<file path="config.mk">
export PLATFORM = ihp-sg13g2
export DESIGN_NAME = mbist_march_ctrl
export DESIGN_NICKNAME = d
export VERILOG_FILES = /design/src/rtl/mbist_pkg.sv /design/src/rtl/mbist_addr_gen.sv /design/src/rtl/mbist_march_ctrl.sv
export SDC_FILE = /design/constraint.sdc
export NUM_CORES = 1
export LEC_CHECK = 0
export ABC_CLOCK_PERIOD_IN_PS = 1300
export BUFFER_PORTS_ARGS = -buffer_cell sg13g2_buf_2
export CELL_PAD_IN_SITES_DETAIL_PLACEMENT = 1
export CELL_PAD_IN_SITES_GLOBAL_PLACEMENT = 2
export CORE_ASPECT_RATIO = 1.4
export CORE_MARGIN = 25
export CORE_UTILIZATION = 31
export CTS_CLUSTER_DIAMETER = 80
export DETAILED_ROUTE_END_ITERATION = 10
export PLACE_DENSITY = 0.86
export SETUP_SLACK_MARGIN = 0.05
export SYNTH_ARGS = -nofsm -noshare
export SYNTH_HDL_FRONTEND = slang
export SYNTH_SLANG_ARGS = --single-unit
</file>
<file path="constraint.sdc">
create_clock -name clk -period 1.3 [get_ports clk]
set_clock_uncertainty 0.05 [all_clocks]
set_input_delay 0.195 -clock clk [delete_from_list [all_inputs] [get_ports clk]]
set_output_delay 0.195 -clock clk [all_outputs]
set_load 0.02 [all_outputs]
</file>
<file path="src/rtl/mbist_pkg.sv">
// Shared types and March C- element table for the MBIST controller.
package mbist_pkg;

  typedef enum logic [2:0] {
    IDLE,
    RD_ISSUE,
    RD_CHECK,
    WR,
    DONE
  } mbist_state_e;

  localparam int unsigned MARCH_ELEMS = 6;

  typedef struct packed {
    logic dir_down;
    logic rd_en;
    logic rd_val;
    logic wr_en;
    logic wr_val;
  } march_elem_t;

  localparam march_elem_t ELEM_0 = '{dir_down: 1'b0, rd_en: 1'b0, rd_val: 1'b0, wr_en: 1'b1, wr_val: 1'b0};
  localparam march_elem_t ELEM_1 = '{dir_down: 1'b0, rd_en: 1'b1, rd_val: 1'b0, wr_en: 1'b1, wr_val: 1'b1};
  localparam march_elem_t ELEM_2 = '{dir_down: 1'b0, rd_en: 1'b1, rd_val: 1'b1, wr_en: 1'b1, wr_val: 1'b0};
  localparam march_elem_t ELEM_3 = '{dir_down: 1'b1, rd_en: 1'b1, rd_val: 1'b0, wr_en: 1'b1, wr_val: 1'b1};
  localparam march_elem_t ELEM_4 = '{dir_down: 1'b1, rd_en: 1'b1, rd_val: 1'b1, wr_en: 1'b1, wr_val: 1'b0};
  localparam march_elem_t ELEM_5 = '{dir_down: 1'b0, rd_en: 1'b1, rd_val: 1'b0, wr_en: 1'b0, wr_val: 1'b0};

  // Indices past the last element decode to an all-zero (no-op) entry.
  function automatic march_elem_t march_elem(input logic [2:0] idx);
    case (idx)
      3'd0:    return ELEM_0;
      3'd1:    return ELEM_1;
      3'd2:    return ELEM_2;
      3'd3:    return ELEM_3;
      3'd4:    return ELEM_4;
      3'd5:    return ELEM_5;
      default: return '0;
    endcase
  endfunction

endpackage

</file>
<file path="src/rtl/mbist_addr_gen.sv">
// Up/down address counter for March elements; load selects the start end
// (0 or DEPTH-1) and last flags the terminal address for the current direction.
module mbist_addr_gen #(
  parameter int ADDR_W = 6,
  parameter int DEPTH  = 2 ** ADDR_W
) (
  input  logic              clk,
  input  logic              rst_n,
  input  logic              load_i,
  input  logic              load_down_i,
  input  logic              adv_i,
  input  logic              down_i,
  output logic [ADDR_W-1:0] addr_o,
  output logic              last_o
);

  localparam logic [ADDR_W-1:0] TOP_ADDR = ADDR_W'(DEPTH - 1);

  logic [ADDR_W-1:0] addr_q, addr_d;

  always_comb begin
    addr_d = addr_q;
    if (load_i) begin
      addr_d = load_down_i ? TOP_ADDR : '0;
    end else if (adv_i) begin
      addr_d = down_i ? addr_q - 1'b1 : addr_q + 1'b1;
    end
  end

  always_ff @(posedge clk) begin
    if (!rst_n) begin
      addr_q <= '0;
    end else begin
      addr_q <= addr_d;
    end
  end

  assign addr_o = addr_q;
  assign last_o = down_i ? (addr_q == '0) : (addr_q == TOP_ADDR);

endmodule

</file>
<file path="src/rtl/mbist_march_ctrl.sv">
// March C- BIST controller driving a single-port SRAM with first-fail capture.
// Optional: define MBIST_STOP_ON_FAIL_EN to end the run at the first mismatch.
module mbist_march_ctrl
  import mbist_pkg::*;
#(
  parameter int ADDR_W = 6,
  parameter int DATA_W = 8,
  parameter int DEPTH  = 2 ** ADDR_W
) (
  input  logic              clk,
  input  logic              rst_n,
  input  logic              start,
  output logic              busy,
  output logic              done,
  output logic              fail,
  output logic [ADDR_W-1:0] fail_addr,
  output logic [DATA_W-1:0] fail_data,
  output logic [2:0]        fail_elem,
  output logic [ADDR_W-1:0] ramaddr,
  output logic [DATA_W-1:0] ramin,
  output logic              rwbar,
  output logic              cs,
  input  logic [DATA_W-1:0] ramout
);

  mbist_state_e      state_q, state_d;
  logic [2:0]        elem_q, elem_d, elem_nxt;
  logic              busy_q, busy_d, done_q, done_d, fail_q, fail_d;
  logic [ADDR_W-1:0] fail_addr_q, fail_addr_d;
  logic [DATA_W-1:0] fail_data_q, fail_data_d;
  logic [2:0]        fail_elem_q, fail_elem_d;
  logic [DATA_W-1:0] ramin_q, ramin_d;
  logic              rwbar_q, rwbar_d, cs_q, cs_d;
  logic              ld, ld_down, adv, addr_last, step_addr, mismatch;
  logic [ADDR_W-1:0] addr;

  mbist_addr_gen #(
    .ADDR_W (ADDR_W),
    .DEPTH  (DEPTH)
  ) u_addr_gen (
    .clk         (clk),
    .rst_n       (rst_n),
    .load_i      (ld),
    .load_down_i (ld_down),
    .adv_i       (adv),
    .down_i      (march_elem(elem_q).dir_down),
    .addr_o      (addr),
    .last_o      (addr_last)
  );

  assign elem_nxt = elem_q + 3'd1;

  always_comb begin
    state_d     = state_q;
    elem_d      = elem_q;
    done_d      = done_q;
    fail_d      = fail_q;
    fail_addr_d = fail_addr_q;
    fail_data_d = fail_data_q;
    fail_elem_d = fail_elem_q;
    ld          = 1'b0;
    ld_down     = 1'b0;
    adv         = 1'b0;
    step_addr   = 1'b0;
    mismatch    = (state_q == RD_CHECK) &&
                  (ramout != {DATA_W{march_elem(elem_q).rd_val}});

    case (state_q)
      IDLE, DONE: begin
        if (start) begin
          state_d     = WR;
          elem_d      = '0;
          ld          = 1'b1;
          done_d      = 1'b0;
          fail_d      = 1'b0;
          fail_addr_d = '0;
          fail_data_d = '0;
          fail_elem_d = '0;
        end
      end
      RD_ISSUE: state_d = RD_CHECK;
      RD_CHECK: begin
        if (mismatch) begin
          fail_d = 1'b1;
          if (!fail_q) begin
            fail_addr_d = addr;
            fail_data_d = ramout;
            fail_elem_d = elem_q;
          end
        end
        if (march_elem(elem_q).wr_en) state_d = WR;
        else                          step_addr = 1'b1;
      end
      WR:      step_addr = 1'b1;
      default: state_d = IDLE;
    endcase

    // Last op at this address done: advance, roll into next element, or finish.
    if (step_addr) begin
      if (!addr_last) begin
        adv     = 1'b1;
        state_d = march_elem(elem_q).rd_en ? RD_ISSUE : WR;
      end else if (elem_q == 3'(MARCH_ELEMS - 1)) begin
        state_d = DONE;
        done_d  = 1'b1;
      end else begin
        elem_d  = elem_nxt;
        ld      = 1'b1;
        ld_down = march_elem(elem_nxt).dir_down;
        state_d = march_elem(elem_nxt).rd_en ? RD_ISSUE : WR;
      end
    end

`ifdef MBIST_STOP_ON_FAIL_EN
    if (mismatch) begin
      state_d = DONE;
      done_d  = 1'b1;
      elem_d  = elem_q;
      ld      = 1'b0;
      adv     = 1'b0;
    end
`endif

    busy_d  = (state_d == RD_ISSUE) || (state_d == RD_CHECK) || (state_d == WR);
    cs_d    = busy_d;
    rwbar_d = (state_d != WR);
    ramin_d = (state_d == WR) ? {DATA_W{march_elem(elem_d).wr_val}} : ramin_q;
  end

  always_ff @(posedge clk) begin
    if (!rst_n) begin
      state_q     <= IDLE;
      elem_q      <= '0;
      busy_q      <= 1'b0;
      done_q      <= 1'b0;
      fail_q      <= 1'b0;
      fail_addr_q <= '0;
      fail_data_q <= '0;
      fail_elem_q <= '0;
      ramin_q     <= '0;
      rwbar_q     <= 1'b1;
      cs_q        <= 1'b0;
    end else begin
      state_q     <= state_d;
      elem_q      <= elem_d;
      busy_q      <= busy_d;
      done_q      <= done_d;
      fail_q      <= fail_d;
      fail_addr_q <= fail_addr_d;
      fail_data_q <= fail_data_d;
      fail_elem_q <= fail_elem_d;
      ramin_q     <= ramin_d;
      rwbar_q     <= rwbar_d;
      cs_q        <= cs_d;
    end
  end

  assign busy      = busy_q;
  assign done      = done_q;
  assign fail      = fail_q;
  assign fail_addr = fail_addr_q;
  assign fail_data = fail_data_q;
  assign fail_elem = fail_elem_q;
  assign ramaddr   = addr;
  assign ramin     = ramin_q;
  assign rwbar     = rwbar_q;
  assign cs        = cs_q;

endmodule

</file>
==> reports/results.ini <==
[status]
status = complete, but fails checks
violations = setup timing

[clock_network]
tritoncts = built
worstSkewPairLatency_ps = 230
max-clock-path-buffers = 2
cts_hold_buffers = 0
clkTransAtPathRegs_ps = 40
cts_buffers = 9
cts_max_level = 3
cts.sinks = 34
clockRootBuffer = buf_4

[floorplanning]
taps = 0
die_area_sq_mm = 0.0245
die_width_um = 140
die_y_um = 175
std_cell_rows = 32
io_pins = 47
core_sq_mm = 0.0107
initial_utilization = 0.324

[placed_design]
dpl_cell_area_sq_mm = 0.00428
routabilityCongestion = 0.514
detailed_place_hpwl_um = 6850
port_buffers = 46

[route]
dr.pass1.iters = 4
route.detailed.drc = 0
vias_per_cell = 5.22
finalWirelength_um = 8880
drtAntennaViolNets = 0
vias = 1926
drt_iter0_drc = 112
wl_per_cell_um = 24.1

[cells_and_area]
drive_gt1_frac = 0.293
diodes = 0
nFillCells = 808
final_cell_mix = buf_2, buf_1, tiehi
mostFrequentLayoutCell = buf_2
regArea_sq_mm = 0.00168
design_area_sq_mm = 0.00481
multi_input_area_sq_mm = 0.00155
layout.nets = 375
area_delta_synth_final_pct = 38.1

[worst_setup_path]
crit_arrival_ps = 1440
critPathBufInv = 4
rr_endpoint = fail_elem[0]$_SDFFE_PN0P_
r2r_start = elem_q[1]$_SDFF_PN0_
crit_slowest_cell = dfrbpq_2
cp-startpoint = elem_q[1]$_SDFF_PN0_
worst-r2r-setup-slack_ps = -100
crit_path_end_kind = flop
critPathLaunchType = flop
max_stage_delay_ps = 210
cp.required_ps = 1340
cp_top_family = compound AO/OA/AOI/OAI gates
critPathMaxFanout = 7
path_cells = buf_8 -> xor2_1 -> a22oi_1 -> o21ai_1 -> buf_1 -> a22oi_1 -> nand2b_1 -> buf_2 -> buf_8 -> o21ai_1
ff2ff_path_depth = 10
crit_type = flop to flop

[sta]
maxSlewViolCount = 0
drv_fanout = 0
fin_ws_ps = -97.5
fin_hold_ws_ps = 91.3
fin_crit_ps = 1400
fin_crit_sh = 1.08
slew_headroom = 0.917
fmax_mhz = 716
setup_viol_count_final = 21
hold_viol = 0
rsz0062_at_grt = yes
worstMarginPinSlew_ps = 208

[global_routing]
antenna_found_initial = 0
grt-ovfl-total = 0
grt_pass1_vias = 1997
grt_pass1_wl_um = 13200
grt_usage = 0.0485
grt_start_max_net_pins = 9

[hold_path]
hp-class = primary input to flop
min_from = ramout[1]
whs_endpoint = fail_data[1]$_SDFFE_PN0P_
hold_depth = 3

[synthesis]
yosysSeqAreaShare = 0.478
syn_area_sq_mm = 0.00348
synth_cells = 230
avgSynthCellArea_sq_um = 15.1
ys.flop_type = dfrbpq_1
yosysWarnings = 1
synth_cell_types = 33
synth_seq_cells = 34

[pwr]
ir_drop_mv = 3.76
leakage_uw = 0.354
p_per_area_mw_per_mm2 = 485

[flow_run]
drv_cap = 0

worst reg2reg max path: stages (launching register included):
cell and delay, ps:
dfrbpq_2 210, buf_8 80, xor2_1 110, a22oi_1 90, o21ai_1 150, buf_1 120, a22oi_1 80, nand2b_1 130
buf_2 100, buf_8 80, o21ai_1 80
routing by layer:
layer / up-vias / wire (um) / global-route usage / part of all wire
Metal5: - / 0 / 0 / 0
Metal4: 0 / 255 / 0.00259 / 0.029
Metal3: 34 / 3280 / 0.0654 / 0.37
Metal2: 847 / 5350 / 0.134 / 0.60
Metal1: 1045 / - / - / -
cell families (layout without fill, tap and decap cells):
family,after synthesis,in the layout,synth area share
XOR/XNOR,2,2,0.00833
AND/OR/NAND/NOR,97,97,0.251
multiplexers,5,5,0.0266
AO/OA/AOI/OAI,47,47,0.133
buffers and inverters,44,150,0.101
other,1,34,0.00208
flip-flops,34,34,0.478
worst max-delay path by stage:
stage,cells past startpoint,slack [ps],endpoint
after floorplan,8,40,u_addr_gen.addr_o[5]$_SDFFE_PN0P_
after global placement,9,-20,fail_addr[5]$_SDFFE_PN0P_
after detailed placement,9,-60,fail_addr[2]$_SDFFE_PN0P_
after CTS,9,-10,fail_data[2]$_SDFFE_PN0P_
after global routing,10,-180,fail_elem[1]$_SDFFE_PN0P_
final,10,-100,fail_elem[0]$_SDFFE_PN0P_
flip-flops by register name, indices dropped and copies added (netlist names):
| register | cells |
|---|---|
| fail_data | 8 |
| fail_addr | 6 |
| u_addr_gen.addr_o | 6 |
| elem_q | 3 |
| fail_elem | 3 |
| state_q | 3 |
| cs | 1 |
| done | 1 |
| fail | 1 |
| ramin | 1 |
| rwbar | 1 |
report_power, final:
part / total [uW] / switching [uW] / internal [uW]
combinational: 299 / 180 / 119
clock: 548 / 272 / 276
sequential: 1490 / 19.3 / 1470
what timing repair did:
| action | CTS | global route |
|---|---|---|
| setup buffers | 11 | 10 |
| pin swaps | 16 | 22 |
| setup endpoints to repair | 25 | 32 |
| endpoints found under the hold margin | 0 | 0 |
| gates resized for setup | 21 | 25 |
cells in the mapped netlist, types with 5 or more instances:
| cell type | instances | share of area |
|---|---|---|
| nand3_1 | 16 | 0.042 |
| nand4_1 | 6 | 0.019 |
| buf_1 | 13 | 0.027 |
| dfrbpq_1 | 34 | 0.48 |
| nand2_1 | 30 | 0.063 |
| a21oi_1 | 8 | 0.021 |
| inv_1 | 22 | 0.034 |
| buf_4 | 5 | 0.021 |
| nor2_1 | 14 | 0.029 |
| a22oi_1 | 7 | 0.022 |
| and2_1 | 7 | 0.018 |
| o21ai_1 | 27 | 0.070 |
metrics by stage:
step	TNS [ps]	util	total power [uW]	instances	setup WS, ps
CTS	-69.3	0.430	2330	359	-11.9
global placement	-89.5	0.398	1760	333	-20.8
global route	-3330	0.448	2430	369	-178
floorplan	0	-	1650	263	36.7
finish	-1090	0.448	2330	369	-97.5
detailed placement	-342	0.398	1760	333	-56.4
final cells by class:
cell class / count / area share
Inverter: 22 / 0.0249
Multi-Input combinational cell: 151 / 0.323
Sequential cell: 34 / 0.349
Clock inverter: 6 / 0.00679
Tie cell: 34 / 0.0513
Clock buffer: 10 / 0.0287
Timing Repair Buffer: 112 / 0.217
(Power assumes the default switching activity.)
